[src/rtl/manipulation_pkg.sv]
// Shared types, constants and the saturation helper for the pixel-manipulation stage.
package manipulation_pkg;

  typedef enum logic [1:0] {
    DIRECT = 2'd0,
    SCALE  = 2'd1,
    ADD    = 2'd2,
    GRAY   = 2'd3
  } mode_e;

  typedef enum logic [1:0] {
    ROT_NONE = 2'd0,
    ROT_GBR  = 2'd1,
    ROT_BRG  = 2'd2,
    ROT_BGR  = 2'd3
  } rot_e;

  localparam logic [7:0] GRAY_R_COEF = 8'd77;
  localparam logic [7:0] GRAY_G_COEF = 8'd150;
  localparam logic [7:0] GRAY_B_COEF = 8'd29;
  localparam logic [7:0] CH_MAX      = 8'd255;

  function automatic logic [7:0] sat_u8(input int v);
    logic [7:0] res;
    if (v < 32'sd0) begin
      res = 8'd0;
    end else if (v > 32'sd255) begin
      res = CH_MAX;
    end else begin
      res = v[7:0];
    end
    return res;
  endfunction

endpackage

[src/rtl/manipulation_sat.sv]
// Clamps one signed 32-bit operand symbol into the unsigned 8-bit channel range.
module manipulation_sat
  import manipulation_pkg::*;
(
  input  logic signed [31:0] sym_i,
  output logic        [7:0]  sat_o
);

  assign sat_o = sat_u8(sym_i);

endmodule

[src/rtl/manipulation_unit.sv]
// Two-stage pixel manipulation: saturate operands, then colour op, channel rotate
// and optional invert into registered RGB outputs.
module manipulation_unit
  import manipulation_pkg::*;
(
  input  logic               clk,
  input  logic               reset,
  input  logic        [7:0]  data_in,
  input  logic signed [31:0] symbol_0,
  input  logic signed [31:0] symbol_1,
  input  logic signed [31:0] symbol_2,
  input  logic signed [31:0] symbol_3,
  output logic        [7:0]  r_out,
  output logic        [7:0]  g_out,
  output logic        [7:0]  b_out
);

  logic [7:0]  s0_d, s1_d, s2_d, s3_d;
  logic [7:0]  s0_q, s1_q, s2_q, s3_q;
  logic [4:0]  ctrl_d, ctrl_q;
  logic [7:0]  r_d, g_d, b_d;
  logic [7:0]  r_q, g_q, b_q;

  logic [15:0] prod_r, prod_g, prod_b, gray_sum;
  logic [8:0]  sum_r, sum_g, sum_b;
  logic [7:0]  mix_r, mix_g, mix_b;
  logic [7:0]  rot_r, rot_g, rot_b;

  // Reserved control bits are intentionally not carried into the pipeline.
  logic unused_rsvd;
  assign unused_rsvd = &{1'b0, data_in[7:5]};

  manipulation_sat u_sat0 (.sym_i(symbol_0), .sat_o(s0_d));
  manipulation_sat u_sat1 (.sym_i(symbol_1), .sat_o(s1_d));
  manipulation_sat u_sat2 (.sym_i(symbol_2), .sat_o(s2_d));
  manipulation_sat u_sat3 (.sym_i(symbol_3), .sat_o(s3_d));

  assign ctrl_d = data_in[4:0];

  always_comb begin
    prod_r   = {8'd0, s0_q} * {8'd0, s3_q};
    prod_g   = {8'd0, s1_q} * {8'd0, s3_q};
    prod_b   = {8'd0, s2_q} * {8'd0, s3_q};
    sum_r    = {1'b0, s0_q} + {1'b0, s3_q};
    sum_g    = {1'b0, s1_q} + {1'b0, s3_q};
    sum_b    = {1'b0, s2_q} + {1'b0, s3_q};
    // Coefficients sum to 256, so the high byte never overflows.
    gray_sum = ({8'd0, GRAY_R_COEF} * {8'd0, s0_q})
             + ({8'd0, GRAY_G_COEF} * {8'd0, s1_q})
             + ({8'd0, GRAY_B_COEF} * {8'd0, s2_q});

    mix_r = s0_q;
    mix_g = s1_q;
    mix_b = s2_q;
    case (mode_e'(ctrl_q[1:0]))
      DIRECT: begin
        mix_r = s0_q;
        mix_g = s1_q;
        mix_b = s2_q;
      end
      SCALE: begin
        mix_r = 8'(prod_r >> 8);
        mix_g = 8'(prod_g >> 8);
        mix_b = 8'(prod_b >> 8);
      end
      ADD: begin
        mix_r = (sum_r > 9'd255) ? CH_MAX : 8'(sum_r);
        mix_g = (sum_g > 9'd255) ? CH_MAX : 8'(sum_g);
        mix_b = (sum_b > 9'd255) ? CH_MAX : 8'(sum_b);
      end
      GRAY: begin
        mix_r = 8'(gray_sum >> 8);
        mix_g = 8'(gray_sum >> 8);
        mix_b = 8'(gray_sum >> 8);
      end
      default: begin
        mix_r = s0_q;
        mix_g = s1_q;
        mix_b = s2_q;
      end
    endcase

    rot_r = mix_r;
    rot_g = mix_g;
    rot_b = mix_b;
    case (rot_e'(ctrl_q[3:2]))
      ROT_NONE: begin
        rot_r = mix_r;
        rot_g = mix_g;
        rot_b = mix_b;
      end
      ROT_GBR: begin
        rot_r = mix_g;
        rot_g = mix_b;
        rot_b = mix_r;
      end
      ROT_BRG: begin
        rot_r = mix_b;
        rot_g = mix_r;
        rot_b = mix_g;
      end
      ROT_BGR: begin
        rot_r = mix_b;
        rot_g = mix_g;
        rot_b = mix_r;
      end
      default: begin
        rot_r = mix_r;
        rot_g = mix_g;
        rot_b = mix_b;
      end
    endcase

    if (ctrl_q[4]) begin
      r_d = CH_MAX - rot_r;
      g_d = CH_MAX - rot_g;
      b_d = CH_MAX - rot_b;
    end else begin
      r_d = rot_r;
      g_d = rot_g;
      b_d = rot_b;
    end
  end

  always_ff @(posedge clk) begin
    if (reset) begin
      s0_q   <= 8'd0;
      s1_q   <= 8'd0;
      s2_q   <= 8'd0;
      s3_q   <= 8'd0;
      ctrl_q <= 5'd0;
      r_q    <= 8'd0;
      g_q    <= 8'd0;
      b_q    <= 8'd0;
    end else begin
      s0_q   <= s0_d;
      s1_q   <= s1_d;
      s2_q   <= s2_d;
      s3_q   <= s3_d;
      ctrl_q <= ctrl_d;
      r_q    <= r_d;
      g_q    <= g_d;
      b_q    <= b_d;
    end
  end

  assign r_out = r_q;
  assign g_out = g_q;
  assign b_out = b_q;

endmodule

[config.mk]
export PLATFORM = ihp-sg13g2
export DESIGN_NAME = manipulation_unit
export DESIGN_NICKNAME = d
export VERILOG_FILES = /design/src/rtl/manipulation_pkg.sv /design/src/rtl/manipulation_sat.sv /design/src/rtl/manipulation_unit.sv
export SDC_FILE = /design/constraint.sdc
export NUM_CORES = 1
export LEC_CHECK = 0
export BUFFER_PORTS_ARGS = -buffer_cell sg13g2_buf_2
export CORE_UTILIZATION = 65
export CTS_BUF_LIST = sg13g2_buf_2
export CTS_CLUSTER_DIAMETER = 30
export DETAILED_ROUTE_END_ITERATION = 8
export PLACE_DENSITY = 0.88
export SETUP_SLACK_MARGIN = 0.5
export SLEW_MARGIN = 5
export SYNTH_ARGS = -nofsm -noshare
export SYNTH_HDL_FRONTEND = slang
export SYNTH_SLANG_ARGS = --single-unit
[constraint.sdc]
create_clock -name clk -period 3.4 [get_ports clk]
set_input_delay 0.68 -clock clk [delete_from_list [all_inputs] [get_ports clk]]
set_output_delay 0.68 -clock clk [all_outputs]
set_load 0.05 [all_outputs]
Word-level counts from Yosys, hierarchy flattened --
Index checks and enable logic that the tools add are counted. W data, S select, Z words.
Cells by class: $add $sub $neg 8, multipliers 6, $lt $le $gt $ge 11, equal/unequal tests 6, muxes and demuxes 16, reductions and logical operators 9
Operator list (number):
- $gt A32 B9 Y1 const B | 4
- $lt A32 B1 Y1 const B | 4
- $pmux W8 S4 | 3
- $mux W8 | 10
- $pmux W8 S3 | 3
- $mul A8 B8 Y16 | 3
- $mul A7 B8 Y15 const A | 2
- $add A8 B8 Y9 | 3
- $gt A9 B8 Y1 const B | 3
- $sub A8 B8 Y8 const A | 3
- $add A15 B16 Y16 | 1
- $add A16 B13 Y16 | 1
- $reduce_or A2 Y1 | 7
- $mul A5 B8 Y13 const A | 1
- $eq A2 B2 Y1 const B | 4
- $eq A2 B1 Y1 const B | 2
- $logic_not A2 Y1 | 2
Word-level totals: register bits 61, output and inout port bits 24, word-level logic and storage cells 64

Longest topological paths before layout --
Gate-level depths: netlist (run 1).
word-level depth 7, depth in mapped cells 27, mapped depth without buffers 20

Hierarchy --
A second synthesis (run 1) with hierarchy kept.
Unflattened totals: cell total of the unflattened synthesis 2874, area, all modules 31072.1 µm²
Modules (own cells, without submodules):
- manipulation_unit | times used 1, cells each 2770, area an instance 29613.3 µm², seq. area each 2988.3 µm²
- manipulation_sat | times used 4, cells each 26, area an instance 364.7 µm², seq. area each 0.0 µm²

Worst setup path after synthesis (run 1) --
No wires, ideal clock.
path type reg-to-reg, from register s1_q[2], to register g_q[6], in the netlist g_out[6], library setup time 122 ps, arrival 2903 ps, required time 3278 ps, slack 375 ps, cell stages (with the launch flop) 25, period minus slack after synthesis 3025 ps, path through dfrbpq_1 > buf_4 > inv_1 > buf_2 > mux2_1 > a221oi_1 > buf_1 > a21o_1 > nand2_1 > xnor2_1 > xnor2_1 > xor2_1 > a21oi_1 > a221oi_1 > buf_1 > nand4_1 > nand4_1 > a221oi_1 > o21ai_1 > nand2_2 > o21ai_1 > nand2_2 > xnor2_1 > a221oi_1 > mux2_1
On the way: word-level cells in the longest chain between the ends 7, elaborated cells on any way between the ends 13, those cells by class 4 x add/sub; 2 x mul; 1 x order compare; 6 x mux
Ends and longest elaborated chain:
- from (decl) | RTL line manipulation_unit.sv:19 | logic [7:0] s0_q, s1_q, s2_q, s3_q;
- from (signal assigned) | RTL line manipulation_unit.sv:128 | s1_q <= 8'd0;
- from (signal assigned) | RTL line manipulation_unit.sv:137 | s1_q <= s1_d;
- $mul A7 B8 Y15 or $add A8 B8 Y9 (tied branches) | RTL line manipulation_unit.sv:49, manipulation_unit.sv:45
- $add A15 B16 Y16 or $gt A9 B8 Y1 (tied branches) | RTL line manipulation_unit.sv:49, manipulation_unit.sv:68
- $add A16 B13 Y16 or $mux W8 (tied branches) | RTL line manipulation_unit.sv:50, manipulation_unit.sv:68
- $pmux W8 S4 | RTL line manipulation_unit.sv:55 | case (mode_e'(ctrl_q[1:0]))
- $pmux W8 S3 * | RTL line manipulation_unit.sv:86 | case (rot_e'(ctrl_q[3:2]))
- $sub A8 B8 Y8 | RTL line manipulation_unit.sv:116 | g_d = CH_MAX - rot_g;
- $mux W8 * | RTL line manipulation_unit.sv:114 | if (ctrl_q[4]) begin
- to (signal assigned) | RTL line manipulation_unit.sv:142 | g_q <= g_d;
- to (decl) | RTL line manipulation_unit.sv:22 | logic [7:0] r_q, g_q, b_q;
Mark *: on every way between the ends. The rest lies on a longest branch, timed or not. A chain may end at the register's enable or synchronous reset.

Worst setup path in the final report (run 1) --
from register s1_q[6], to register r_q[3], in the netlist r_out[3]
On the way: word-level cells in the longest chain between the ends 7, elaborated cells on any way between the ends 13, those cells by class 4 x add/sub; 2 x mul; 1 x order compare; 6 x mux
Ends and longest elaborated chain:
- $mul A7 B8 Y15 or $add A8 B8 Y9 (tied branches) | RTL line manipulation_unit.sv:49, manipulation_unit.sv:45
- $add A15 B16 Y16 or $gt A9 B8 Y1 (tied branches) | RTL line manipulation_unit.sv:49, manipulation_unit.sv:68
- $add A16 B13 Y16 or $mux W8 (tied branches) | RTL line manipulation_unit.sv:50, manipulation_unit.sv:68
- $pmux W8 S4 | RTL line manipulation_unit.sv:55
- $pmux W8 S3 * | RTL line manipulation_unit.sv:86
- $sub A8 B8 Y8 | RTL line manipulation_unit.sv:115 | r_d = CH_MAX - rot_r;
- $mux W8 * | RTL line manipulation_unit.sv:114
- to (signal assigned) | RTL line manipulation_unit.sv:141 | r_q <= r_d;
- to (decl) | RTL line manipulation_unit.sv:22
Marked as above.

==> results of run 1 <==
## per-stage QoR
stage               power, mW  area (um2)  std cells  setup TNS (ns)
global route            4.964       34560       3295          -9.183
CTS                     4.302       33680       3229               0
floorplan               2.945       29850       2784               0
detailed placement      3.629       32240       3104          -2.027
global placement        3.506       32240       3104        -0.01275
finish                  4.700       34560       3295          -5.210
## state kept, by name (all words and copies together), names as in the netlist
register and count:
s0_q 8, ctrl_q 5, g_out 8, s2_q 8
b_out 8, s1_q 8, r_out 8, s3_q 8
## cells in the final DEF (no fill, tap or decap), types with 59 or more instances in the layout
cell type,Yosys,routed
buf_1,184,441
xor2_1,110,110
xnor2_1,286,286
inv_1,98,98
nor3_1,70,61
a21oi_1,214,191
o21ai_1,281,281
nand3_1,80,80
a22oi_1,65,65
nor2_1,228,221
nand2_1,390,375
mux2_1,62,60
and2_1,81,79
tiehi,1,61
nand2b_1,62,59
buf_2,59,304
## worst max path at each step
stage	slack [ns]	startpoint	to	cells after the start
floorplan	0.46	s1_q[4]$_SDFF_PP0_	g_out[6]$_SDFF_PP0_	20
global route	-0.48	s1_q[2]$_SDFF_PP0_	g_out[2]$_SDFF_PP0_	30
finish	-0.33	s1_q[6]$_SDFF_PP0_	r_out[3]$_SDFF_PP0_	24
CTS	0.05	s1_q[0]$_SDFF_PP0_	r_out[6]$_SDFF_PP0_	25
global placement	-0.01	s1_q[2]$_SDFF_PP0_	r_out[6]$_SDFF_PP0_	21
detailed placement	-0.22	s1_q[2]$_SDFF_PP0_	g_out[6]$_SDFF_PP0_	21
## kinds of logic (layout without fill, tap and decap cells)
group                     after synthesis  count (layout)  share of synthesized area (%)
AOI/OAI and AO/OA                     673             673                          22.99
other                                   1              61                        0.02478
buffers and inverters                 378             889                          10.28
and+or+nand+nor                      1153            1153                          33.05
muxes                                  62              62                          3.840
DFF                                    61              61                          10.20
xor gates and xnor gates              396             396                          19.62
## timing repair
action,in CTS,in global routing
hold buffers,0,0
gates resized for setup,108,74
gates cloned,0,0
pin swaps,98,110
endpoints found under the setup margin,24,24
setup buffers,93,66
## worst max-delay path: cells and delay by family (launching register included)
kind	cells	cell delay, ns
multiplexers	3	0.45
AO/OA/AOI/OAI	4	0.52
AND/OR/NAND/NOR	10	1.26
buffers and inverters	5	0.72
XOR/XNOR	2	0.30
flip-flops	1	0.34
## power groups by stage
| stage | clock [mW] | sequential (mW) | combinational [mW] |
|---|---|---|---|
| floorplan | 0 | 1.14 | 1.81 |
| global placement | 0 | 1.09 | 2.42 |
| detailed placement | 0 | 1.09 | 2.54 |
| CTS | 0.447 | 1.07 | 2.78 |
| global route | 0.482 | 1.08 | 3.40 |
| finish | 0.439 | 1.08 | 3.19 |
## final cells by class
class	instances	area [um2]
sequential	61	3026
multi-input combinational	2284	23640
clock buffer	29	263.1
fill	1871	9444
clock inverter	3	16.33
tie	61	442.7
timing repair buffer	758	6633
inverter	99	546.1
## per-layer routing
layer | vias to the layer above | track usage (%)
Metal3 | 2530 | 23.72
Metal1 | 10260 | -
Metal4 | 93 | 3.111
Metal2 | 9871 | 44.26
Metal5 | - | 0.02263
==> flow_results.xml, run 1 <==
<?xml version="1.0" encoding="UTF-8"?>
<metrics>
  <group name="status">
    <metric name="outcome" unit="">finished with violations</metric>
    <metric name="failed_checks" unit="">fanout limit, setup timing</metric>
  </group>
  <group name="critical_path">
    <metric name="critPathRequiredTime" unit="ns">3.65</metric>
    <metric name="worstReg2RegStart" unit="">s1_q[6]$_SDFF_PP0_</metric>
    <metric name="rrSetupSlack" unit="ns">-0.33</metric>
    <metric name="worst-endpoint-arrival" unit="ns">3.99</metric>
    <metric name="worst_setup_path_start_kind" unit="">flop</metric>
    <metric name="slowest_delay" unit="ns">0.34</metric>
    <metric name="r2r_cells" unit="">24</metric>
    <metric name="crit_chain" unit="">buf_2 -&gt; nand2b_1 -&gt; nor3_1 -&gt; nor3_1 -&gt; o21ai_1 -&gt; buf_2 -&gt; nand3_1 -&gt; nand2_2 -&gt; xor2_1 -&gt; buf_1 -&gt; nand2_1 -&gt; mux2_1 -&gt; a221oi_1 -&gt; nand4_1 -&gt; buf_2 -&gt; a22oi_1 -&gt; nor2b_2 -&gt; xnor2_1 -&gt; nand2_2 -&gt; buf_1 -&gt; nand2_1 -&gt; mux2_1 -&gt; a21oi_1 -&gt; mux2_1</metric>
    <metric name="critical_path_class" unit="">flop to flop</metric>
    <metric name="endpoint_kind" unit="">flop</metric>
    <metric name="worst_path_max_delay_cell" unit="">dfrbpq_1</metric>
    <metric name="critPathMaxFanout" unit="">8</metric>
    <metric name="critical_path.reg2reg.endpoint" unit="">r_out[3]$_SDFF_PP0_</metric>
  </group>
  <group name="floorplan">
    <metric name="die_height" unit="um">247.3</metric>
    <metric name="std_cell_rows" unit="">55</metric>
    <metric name="n_tap_cell" unit="">0</metric>
    <metric name="die_area" unit="um2">61150</metric>
    <metric name="core" unit="um2">44010</metric>
    <metric name="floorplan.io_pins" unit="">162</metric>
    <metric name="die-width" unit="um">247.3</metric>
    <metric name="starting_density_of_the_core" unit="%">66.57</metric>
  </group>
  <group name="cts">
    <metric name="cts_inserted_buffers" unit="">17</metric>
    <metric name="cts.root.buffer_cell" unit="">buf_2</metric>
    <metric name="cts_tree" unit="">done</metric>
    <metric name="worstSkewPairLatency" unit="ns">0.40</metric>
    <metric name="max-clock-path-buffers" unit="">2</metric>
    <metric name="tritoncts_num_sinks" unit="">61</metric>
    <metric name="cts.reportedPaths.clkPinSlew" unit="ns">0.11</metric>
    <metric name="clock_h_tree_levels" unit="">4</metric>
  </group>
  <group name="synth">
    <metric name="synth.yosys.warnings" unit="">1</metric>
    <metric name="yosysTopAreaCell" unit="">xnor2_1</metric>
    <metric name="syn-instance-count" unit="">2724</metric>
    <metric name="ys_top_cells_by_count" unit="">nand2_1, xnor2_1, o21ai_1</metric>
    <metric name="ys_seq_area_share" unit="%">10.20</metric>
    <metric name="synth_top_flop_cell" unit="">dfrbpq_1</metric>
    <metric name="synth_seq_cells" unit="">61</metric>
    <metric name="post_synth_num_cell_types" unit="">33</metric>
    <metric name="synth_top_area_share" unit="%">14.17</metric>
    <metric name="synth_most_common_cell" unit="">nand2_1</metric>
    <metric name="synthesized_cell_area" unit="um2">29300</metric>
    <metric name="syn_area_per_cell" unit="um2">10.75</metric>
    <metric name="post_synth_main_area_contributors" unit="">xnor2_1, dfrbpq_1, nand2_1</metric>
  </group>
  <group name="global_routing">
    <metric name="grt-ovfl-total" unit="">0</metric>
    <metric name="wire_length_of_the_first_global_routing_pass" unit="mm">126.5</metric>
    <metric name="number_of_global_route_vias_before_repair" unit="">19430</metric>
    <metric name="grt_antenna_before_repair" unit="">0</metric>
    <metric name="pin_count_of_the_biggest_net_entering_global_routing" unit="">17</metric>
    <metric name="grtUsageTotal" unit="%">17.13</metric>
  </group>
  <group name="layout">
    <metric name="diodes" unit="">0</metric>
    <metric name="final_core_utilization" unit="%">78.54</metric>
    <metric name="post_route_cells_drive_above_1_share" unit="%">13.60</metric>
    <metric name="area_growth" unit="%">17.99</metric>
    <metric name="finalNetCount" unit="">3420</metric>
  </group>
  <group name="timing">
    <metric name="fin_worst_skew" unit="ns">0.04084</metric>
    <metric name="slew_violations" unit="">0</metric>
    <metric name="post-route-period-util" unit="%">109.8</metric>
    <metric name="final.setup.worst_slack" unit="ns">-0.3316</metric>
    <metric name="fanout_violations" unit="">1</metric>
    <metric name="max_freq" unit="MHz">268.0</metric>
    <metric name="relative_slew_margins" unit="%">82.57</metric>
    <metric name="setup_viol" unit="">23</metric>
    <metric name="rsz0062_at_grt" unit="">yes</metric>
    <metric name="report.final.hold_viol_count" unit="">0</metric>
    <metric name="post-route-min-period" unit="ns">3.732</metric>
    <metric name="hold-worst-slack" unit="ns">0.3929</metric>
    <metric name="tightestPinTransition" unit="ns">0.4371</metric>
  </group>
  <group name="pwr">
    <metric name="power.share.clock" unit="%">9.3</metric>
    <metric name="share_comb_of_total_power" unit="%">67.8</metric>
    <metric name="switch_share" unit="%">45.25</metric>
    <metric name="pwr_density_cell" unit="nW/um2">136.0</metric>
    <metric name="peakVddDrop" unit="mV">6.733</metric>
    <metric name="cellInternalPower" unit="mW">2.573</metric>
    <metric name="net_sw_power" unit="mW">2.127</metric>
    <metric name="power_frac_seq" unit="%">22.9</metric>
    <metric name="leakagePower" unit="nW">833.6</metric>
  </group>
  <group name="routing">
    <metric name="routed-wl-metal3" unit="mm">32.86</metric>
    <metric name="detailroute.wirelength.metal4" unit="mm">16.72</metric>
    <metric name="wl_metal2" unit="mm">36.92</metric>
    <metric name="route.detailed.drc" unit="">0</metric>
    <metric name="drt_pass1_iterations" unit="">5</metric>
    <metric name="wl_per_cell" unit="um">26.43</metric>
    <metric name="top_layer_used" unit="">Metal5</metric>
    <metric name="final_antenna_net_count" unit="">0</metric>
    <metric name="routed-via-count" unit="">22760</metric>
    <metric name="vias_per_cell" unit="">6.906</metric>
    <metric name="route.final.wire_length" unit="mm">87.08</metric>
    <metric name="first_iter_violations" unit="">2624</metric>
  </group>
  <group name="placement">
    <metric name="port-buffer-count" unit="">158</metric>
    <metric name="placement.setup.worst_slack" unit="ns">-0.2192</metric>
    <metric name="post_dp_hpwl" unit="mm">63.89</metric>
    <metric name="gp_routability_congestion" unit="">0.6201</metric>
  </group>
  <group name="min_path">
    <metric name="worstHoldPathType" unit="">flop to flop</metric>
    <metric name="whs_endpoint" unit="">g_out[5]$_SDFF_PP0_</metric>
    <metric name="hold_depth" unit="">2</metric>
    <metric name="worst_hold_startpoint" unit="">ctrl_q[4]$_SDFF_PP0_</metric>
  </group>
  <group name="run">
    <metric name="drv.max_cap_violation_count" unit="">0</metric>
  </group>
</metrics>
(Power assumes the default switching activity.)
==> run 2: changes to the inputs <==
- PLACE_DENSITY: 0.88 -> 0.85
==> run 2 against run 1 <==
Sequential power about the same. Cell count is 0.33% lower. The run still ends with fanout limit, setup timing unresolved. Via count fell by 4.9%. Maximum frequency increased by 6.2%. Core utilization down 0.19 points. Sequential share of layout area is essentially flat. Clock skew down 0.019 ns.
==> flow_results.xml, run 2 (synthesis gave the netlist of run 1 again) <==
<?xml version="1.0" encoding="UTF-8"?>
<metrics>
  <group name="status">
    <metric name="outcome" unit="">finished with violations</metric>
    <metric name="failed_checks" unit="">fanout limit, setup timing</metric>
  </group>
  <group name="timing">
    <metric name="timing.setup.tns" unit="ns">-1.150</metric>
    <metric name="final.setup.worst_slack" unit="ns">-0.1136</metric>
    <metric name="hold-worst-slack" unit="ns">0.4059</metric>
    <metric name="fanout_violations" unit="">1</metric>
    <metric name="relative_slew_margins" unit="%">83.33</metric>
    <metric name="max_freq" unit="MHz">284.6</metric>
    <metric name="slew_violations" unit="">0</metric>
    <metric name="post-route-min-period" unit="ns">3.514</metric>
    <metric name="rsz0062_at_grt" unit="">yes</metric>
    <metric name="setup_viol" unit="">18</metric>
    <metric name="post-route-period-util" unit="%">103.3</metric>
    <metric name="report.final.hold_viol_count" unit="">0</metric>
    <metric name="tightestPinTransition" unit="ns">0.4181</metric>
    <metric name="fin_worst_skew" unit="ns">0.02210</metric>
  </group>
  <group name="critical_path">
    <metric name="critPathMaxFanout" unit="">6</metric>
    <metric name="endpoint_kind" unit="">flop</metric>
    <metric name="rrSetupSlack" unit="ns">-0.11</metric>
    <metric name="cp_num_cells" unit="">24</metric>
    <metric name="timing.critical_path.max_delay_family" unit="">simple AND/OR/NAND/NOR gates</metric>
    <metric name="worst-endpoint-arrival" unit="ns">3.77</metric>
    <metric name="critPathRequiredTime" unit="ns">3.65</metric>
    <metric name="slowest_delay" unit="ns">0.24</metric>
    <metric name="critical_path.reg2reg.endpoint" unit="">g_out[3]$_SDFF_PP0_</metric>
    <metric name="worst_setup_path_start_kind" unit="">flop</metric>
    <metric name="worst_path_max_delay_cell" unit="">dfrbpq_2</metric>
    <metric name="critical_path.n_buffers_inverters" unit="">5</metric>
    <metric name="crit_chain" unit="">buf_1 -&gt; buf_1 -&gt; nor2b_1 -&gt; o21ai_1 -&gt; xnor2_1 -&gt; buf_1 -&gt; xnor2_1 -&gt; nor2b_1 -&gt; or2_1 -&gt; xnor2_1 -&gt; nand3b_1 -&gt; o21ai_1 -&gt; buf_8 -&gt; buf_1 -&gt; a22oi_1 -&gt; nor4_1 -&gt; a22oi_1 -&gt; nor2b_2 -&gt; xnor2_1 -&gt; nand2_2 -&gt; nand3_1 -&gt; mux2_1 -&gt; mux2_1 -&gt; mux2_1</metric>
    <metric name="worstReg2RegStart" unit="">s2_q[3]$_SDFF_PP0_</metric>
    <metric name="critical_path_class" unit="">flop to flop</metric>
    <metric name="r2r_cells" unit="">24</metric>
  </group>
  <group name="layout">
    <metric name="finalNetCount" unit="">3409</metric>
    <metric name="final_cell_mix" unit="">buf_1, nand2_1, buf_2</metric>
    <metric name="nFillCells" unit="">2005</metric>
    <metric name="post_route_cells_drive_above_1_share" unit="%">13.46</metric>
    <metric name="area_growth" unit="%">17.71</metric>
    <metric name="diodes" unit="">0</metric>
    <metric name="mostFrequentLayoutCell" unit="">buf_1</metric>
    <metric name="final_core_utilization" unit="%">78.35</metric>
    <metric name="instances_no_fill" unit="">3284</metric>
  </group>
  <group name="cts">
    <metric name="cts.reportedPaths.clkPinSlew" unit="ns">0.08</metric>
    <metric name="tritoncts_num_sinks" unit="">61</metric>
    <metric name="clock_h_tree_levels" unit="">4</metric>
    <metric name="max-clock-path-buffers" unit="">2</metric>
    <metric name="worstSkewPairLatency" unit="ns">0.37</metric>
    <metric name="cts_inserted_buffers" unit="">17</metric>
    <metric name="postCtsHoldBufs" unit="">0</metric>
    <metric name="cts_tree" unit="">done</metric>
    <metric name="cts.root.buffer_cell" unit="">buf_2</metric>
  </group>
  <group name="placement">
    <metric name="placed_cells" unit="">3105</metric>
    <metric name="post_dp_hpwl" unit="mm">62.86</metric>
    <metric name="port-buffer-count" unit="">158</metric>
    <metric name="gp_routability_congestion" unit="">0.6139</metric>
  </group>
  <group name="routing">
    <metric name="route.detailed.drc" unit="">0</metric>
    <metric name="final_antenna_net_count" unit="">0</metric>
    <metric name="drt_pass1_iterations" unit="">7</metric>
    <metric name="route.final.wire_length" unit="mm">81.10</metric>
    <metric name="wl_per_cell" unit="um">24.69</metric>
    <metric name="vias_per_cell" unit="">6.592</metric>
    <metric name="first_iter_violations" unit="">2384</metric>
    <metric name="routed-via-count" unit="">21650</metric>
  </group>
  <group name="floorplan">
    <metric name="std_cell_rows" unit="">55</metric>
    <metric name="die_area" unit="um2">61150</metric>
    <metric name="floorplan.io_pins" unit="">162</metric>
    <metric name="die_height" unit="um">247.3</metric>
    <metric name="core" unit="um2">44010</metric>
    <metric name="die-width" unit="um">247.3</metric>
    <metric name="starting_density_of_the_core" unit="%">66.57</metric>
    <metric name="n_tap_cell" unit="">0</metric>
  </group>
  <group name="min_path">
    <metric name="whs_endpoint" unit="">g_out[2]$_SDFF_PP0_</metric>
    <metric name="worst_hold_startpoint" unit="">ctrl_q[4]$_SDFF_PP0_</metric>
    <metric name="worstHoldPathType" unit="">flop to flop</metric>
    <metric name="hold_depth" unit="">2</metric>
  </group>
  <group name="pwr">
    <metric name="net_sw_power" unit="mW">1.995</metric>
    <metric name="power.share.clock" unit="%">9.2</metric>
    <metric name="switch_share" unit="%">44.27</metric>
    <metric name="leakagePower" unit="nW">816.8</metric>
    <metric name="power_frac_seq" unit="%">23.8</metric>
    <metric name="cellInternalPower" unit="mW">2.510</metric>
    <metric name="pwr_density_cell" unit="nW/um2">130.6</metric>
    <metric name="peakVddDrop" unit="mV">5.722</metric>
    <metric name="share_comb_of_total_power" unit="%">67.0</metric>
    <metric name="p_total" unit="mW">4.505</metric>
  </group>
  <group name="global_routing">
    <metric name="grt_antenna_before_repair" unit="">0</metric>
    <metric name="number_of_global_route_vias_before_repair" unit="">19090</metric>
    <metric name="grt-ovfl-total" unit="">0</metric>
    <metric name="pin_count_of_the_biggest_net_entering_global_routing" unit="">17</metric>
    <metric name="grtUsageTotal" unit="%">16.62</metric>
    <metric name="wire_length_of_the_first_global_routing_pass" unit="mm">123.3</metric>
  </group>
  <group name="run">
    <metric name="drv.max_cap_violation_count" unit="">0</metric>
  </group>
</metrics>
[run 2: area by class of cell]
| class | instances | area, um2 | area share [%] |
|---|---|---|---|
| inverter | 99 | 549.8 | 1.594 |
| tie | 61 | 442.7 | 1.284 |
| clock inverter | 3 | 16.33 | 0.04736 |
| multi-input combinational | 2284 | 23630 | 68.51 |
| timing repair buffer | 747 | 6559 | 19.02 |
| clock buffer | 29 | 263.1 | 0.7630 |
| sequential | 61 | 3026 | 8.777 |
[run 2: worst reg2reg max path, delay by kind of cell, from the launching register on]
kind	cells	stage delay, ns
XOR/XNOR	4	0.60
AO/OA/AOI/OAI	4	0.48
flip-flops	1	0.24
buffers and inverters	5	0.59
AND/OR/NAND/NOR	8	1.07
multiplexers	3	0.41
[run 2: what timing repair did]
action / CTS / global route
pin swaps: 126 / 95
setup buffers: 96 / 51
resized for setup: 126 / 48
hold endpoints to repair: 0 / 0
setup endpoints to repair: 24 / 24
[run 2: how the worst max path moves through the flow]
stage / start / endpoint / slack, ns
after floorplan: s1_q[4]$_SDFF_PP0_ / g_out[6]$_SDFF_PP0_ / 0.46
after global placement: s1_q[2]$_SDFF_PP0_ / r_out[6]$_SDFF_PP0_ / 0.02
after detailed placement: s1_q[1]$_SDFF_PP0_ / r_out[2]$_SDFF_PP0_ / -0.20
after CTS: s1_q[2]$_SDFF_PP0_ / r_out[6]$_SDFF_PP0_ / 0.05
after global routing: s2_q[3]$_SDFF_PP0_ / r_out[6]$_SDFF_PP0_ / -0.36
final: s2_q[3]$_SDFF_PP0_ / g_out[3]$_SDFF_PP0_ / -0.11
[run 2: power groups by stage]
| stage | clock network, mW | logic, mW | registers (mW) |
|---|---|---|---|
| after global placement | 0 | 2.46 | 1.08 |
| after detailed placement | 0 | 2.57 | 1.09 |
| final | 0.415 | 3.02 | 1.07 |
| after CTS | 0.426 | 2.78 | 1.07 |
| after global routing | 0.460 | 3.22 | 1.08 |
| after floorplan | 0 | 1.81 | 1.14 |
[run 2: per-stage QoR]
step	cell area, um2	setup WS [ns]
after global routing	34480	-0.3601
after floorplan	29850	0.4574
final	34480	-0.1136
after detailed placement	32280	-0.1983
after CTS	33890	0.04546
after global placement	32280	0.02172
[run 2: layer usage]
layer	GRT usage, %	vias up	wire [um]
Metal1	-	10250	-
Metal2	42.90	9537	37220
Metal3	23.58	1823	31830
Metal4	2.363	44	11760
Metal5	0	-	287
==> run 3: changes to the inputs <==
- BUFFER_PORTS_ARGS: -buffer_cell sg13g2_buf_2 -> -buffer_cell sg13g2_buf_4
==> run 3 against run 2 <==
The flow still finishes with violations (fanout limit, setup timing). Worst hold slack worse by 0.028 ns. First-iteration DRC count is 1.0% lower. Clock power hardly changed. Clock skew hardly changed. Die area stayed put. Via count is 2.7% higher. Clock-buffer cell count stayed put. Combinational power is 3% higher. Cell area is 3.9% higher. Sequential share of layout area is 0.30 points lower. Routed wire length is 4.9% higher. Register-to-register slack worse by 0.16 ns. Critical path type unchanged.
==> flow_results.xml, run 3 (synthesis gave the netlist of run 1 again) <==
<?xml version="1.0" encoding="UTF-8"?>
<metrics>
  <group name="cts">
    <metric name="cts.root.buffer_cell" unit="">buf_2</metric>
    <metric name="cts.reportedPaths.clkPinSlew" unit="ns">0.08</metric>
    <metric name="worstSkewPairLatency" unit="ns">0.38</metric>
    <metric name="tritoncts_num_sinks" unit="">61</metric>
    <metric name="cts_tree" unit="">done</metric>
    <metric name="clock_h_tree_levels" unit="">4</metric>
    <metric name="max-clock-path-buffers" unit="">2</metric>
    <metric name="cts_inserted_buffers" unit="">17</metric>
  </group>
  <group name="routing">
    <metric name="first_iter_violations" unit="">2359</metric>
    <metric name="routed-via-count" unit="">22230</metric>
    <metric name="wl_per_cell" unit="um">25.55</metric>
    <metric name="vias_per_cell" unit="">6.672</metric>
    <metric name="route.final.wire_length" unit="mm">85.10</metric>
    <metric name="final_antenna_net_count" unit="">0</metric>
    <metric name="route.detailed.drc" unit="">0</metric>
    <metric name="drt_pass1_iterations" unit="">5</metric>
  </group>
  <group name="placement">
    <metric name="port-buffer-count" unit="">158</metric>
    <metric name="gp_routability_congestion" unit="">0.6205</metric>
    <metric name="placement.setup.worst_slack" unit="ns">-0.1485</metric>
    <metric name="placed_cells" unit="">3085</metric>
    <metric name="postPlaceCellArea" unit="um2">33060</metric>
    <metric name="post_dp_hpwl" unit="mm">63.07</metric>
  </group>
  <group name="layout">
    <metric name="final_area" unit="um2">35830</metric>
    <metric name="nFillCells" unit="">1918</metric>
    <metric name="finalNetCount" unit="">3456</metric>
    <metric name="area_growth" unit="%">22.30</metric>
    <metric name="mostFrequentLayoutCell" unit="">buf_1</metric>
    <metric name="post_route_cells_drive_above_1_share" unit="%">14.41</metric>
    <metric name="final_core_utilization" unit="%">81.41</metric>
    <metric name="diodes" unit="">0</metric>
    <metric name="final_cell_mix" unit="">buf_1, nand2_1, xnor2_1</metric>
    <metric name="instances_no_fill" unit="">3331</metric>
  </group>
  <group name="critical_path">
    <metric name="worst_setup_path_start_kind" unit="">flop</metric>
    <metric name="endpoint_kind" unit="">flop</metric>
    <metric name="cp-startpoint" unit="">s1_q[0]$_SDFF_PP0_</metric>
    <metric name="worstReg2RegStart" unit="">s1_q[0]$_SDFF_PP0_</metric>
    <metric name="slowest_delay" unit="ns">0.23</metric>
    <metric name="critical_path_class" unit="">flop to flop</metric>
    <metric name="critPathRequiredTime" unit="ns">3.66</metric>
    <metric name="worst_path_max_delay_cell" unit="">dfrbpq_2</metric>
    <metric name="critPathMaxFanout" unit="">6</metric>
    <metric name="worst-endpoint-arrival" unit="ns">3.94</metric>
  </group>
  <group name="timing">
    <metric name="post-route-min-period" unit="ns">3.676</metric>
    <metric name="tightestPinTransition" unit="ns">0.3666</metric>
    <metric name="timing.setup.tns" unit="ns">-3.076</metric>
    <metric name="post-route-period-util" unit="%">108.1</metric>
    <metric name="fanout_violations" unit="">1</metric>
    <metric name="slew_violations" unit="">0</metric>
    <metric name="final.setup.worst_slack" unit="ns">-0.2755</metric>
    <metric name="report.final.hold_viol_count" unit="">0</metric>
    <metric name="rsz0062_at_grt" unit="">yes</metric>
    <metric name="setup_viol" unit="">21</metric>
    <metric name="max_freq" unit="MHz">272.1</metric>
    <metric name="relative_slew_margins" unit="%">85.38</metric>
    <metric name="fin_worst_skew" unit="ns">0.02180</metric>
  </group>
  <group name="floorplan">
    <metric name="die-width" unit="um">247.3</metric>
    <metric name="floorplan.io_pins" unit="">162</metric>
    <metric name="die_area" unit="um2">61150</metric>
    <metric name="die_height" unit="um">247.3</metric>
    <metric name="n_tap_cell" unit="">0</metric>
    <metric name="std_cell_rows" unit="">55</metric>
    <metric name="core" unit="um2">44010</metric>
    <metric name="starting_density_of_the_core" unit="%">66.57</metric>
  </group>
  <group name="run">
    <metric name="drv.max_cap_violation_count" unit="">0</metric>
  </group>
  <group name="global_routing">
    <metric name="grtUsageTotal" unit="%">16.95</metric>
    <metric name="grt.busiest_layer" unit="">Metal2</metric>
    <metric name="number_of_global_route_vias_before_repair" unit="">19350</metric>
    <metric name="wire_length_of_the_first_global_routing_pass" unit="mm">125.6</metric>
    <metric name="grt_util_metal4" unit="%">3.182</metric>
    <metric name="grt-ovfl-total" unit="">0</metric>
    <metric name="pin_count_of_the_biggest_net_entering_global_routing" unit="">17</metric>
    <metric name="grt_antenna_before_repair" unit="">0</metric>
    <metric name="groute.layer.metal2.usage" unit="%">43.45</metric>
    <metric name="global_route.usage.metal3" unit="%">23.66</metric>
  </group>
  <group name="pwr">
    <metric name="leakagePower" unit="nW">758.9</metric>
    <metric name="pwr_density_cell" unit="nW/um2">128.7</metric>
    <metric name="peakVddDrop" unit="mV">6.213</metric>
  </group>
  <group name="min_path">
    <metric name="worstHoldPathType" unit="">flop to flop</metric>
    <metric name="worst_hold_startpoint" unit="">ctrl_q[4]$_SDFF_PP0_</metric>
  </group>
  <group name="status">
    <metric name="outcome" unit="">finished with violations</metric>
    <metric name="failed_checks" unit="">fanout limit, setup timing</metric>
  </group>
</metrics>
run 3: metal layers:
metal | up-vias | wire length [um]
Metal5 | - | 292
Metal4 | 41 | 13920
Metal3 | 2058 | 32800
Metal2 | 9790 | 38090
Metal1 | 10340 | -
run 3: cell type report:
cell class              count  area [um2]  area share [%]
repair buffers            794        7800           21.77
inverters                  99       546.1           1.524
clock buffers              29       263.1          0.7343
multi-input cells        2284       23720           66.22
flip-flops and latches     61        3035           8.473
clock inverters             3       16.33         0.04558
tie cells                  61       442.7           1.236
run 3: per-stage QoR:
| step | power (mW) | hold slack (ns) |
|---|---|---|
| global placement | 3.584 | 0.3540 |
| finish | 4.610 | 0.3781 |
| CTS | 4.321 | 0.3769 |
| floorplan | 2.945 | 0.4376 |
| detailed placement | 3.676 | 0.3677 |
| global route | 4.850 | 0.3708 |
run 3: final timing paths:
check                                           end  slack, ns  cells past startpoint
worst min register to register  g_out[2]$_SDFF_PP0_       0.38                      2
worst max-delay path            r_out[3]$_SDFF_PP0_      -0.28                     26
worst max register to register  r_out[3]$_SDFF_PP0_      -0.28                     26
worst min-delay path            g_out[2]$_SDFF_PP0_       0.38                      2
run 3: critical path, delay by kind of cell, from the launching register on:
| family | cells | cell delay, ns |
|---|---|---|
| buffers and inverters | 6 | 0.75 |
| and+or+nand+nor | 6 | 0.70 |
| AOI/OAI and AO/OA | 9 | 1.20 |
| xor gates and xnor gates | 4 | 0.52 |
| muxes | 1 | 0.18 |
| DFF | 1 | 0.23 |
run 3: where the power goes:
part | switching (mW) | internal, mW | total [mW]
Sequential | 0.0324 | 1.04 | 1.07
Clock | 0.248 | 0.167 | 0.416
Combinational | 1.73 | 1.39 | 3.12
run 3: repair_timing:
action / CTS / global route
hold buffers: 0 / 0
resized for setup: 129 / 78
pin swaps: 117 / 128
setup buffers: 144 / 70
setup endpoints to repair: 24 / 24
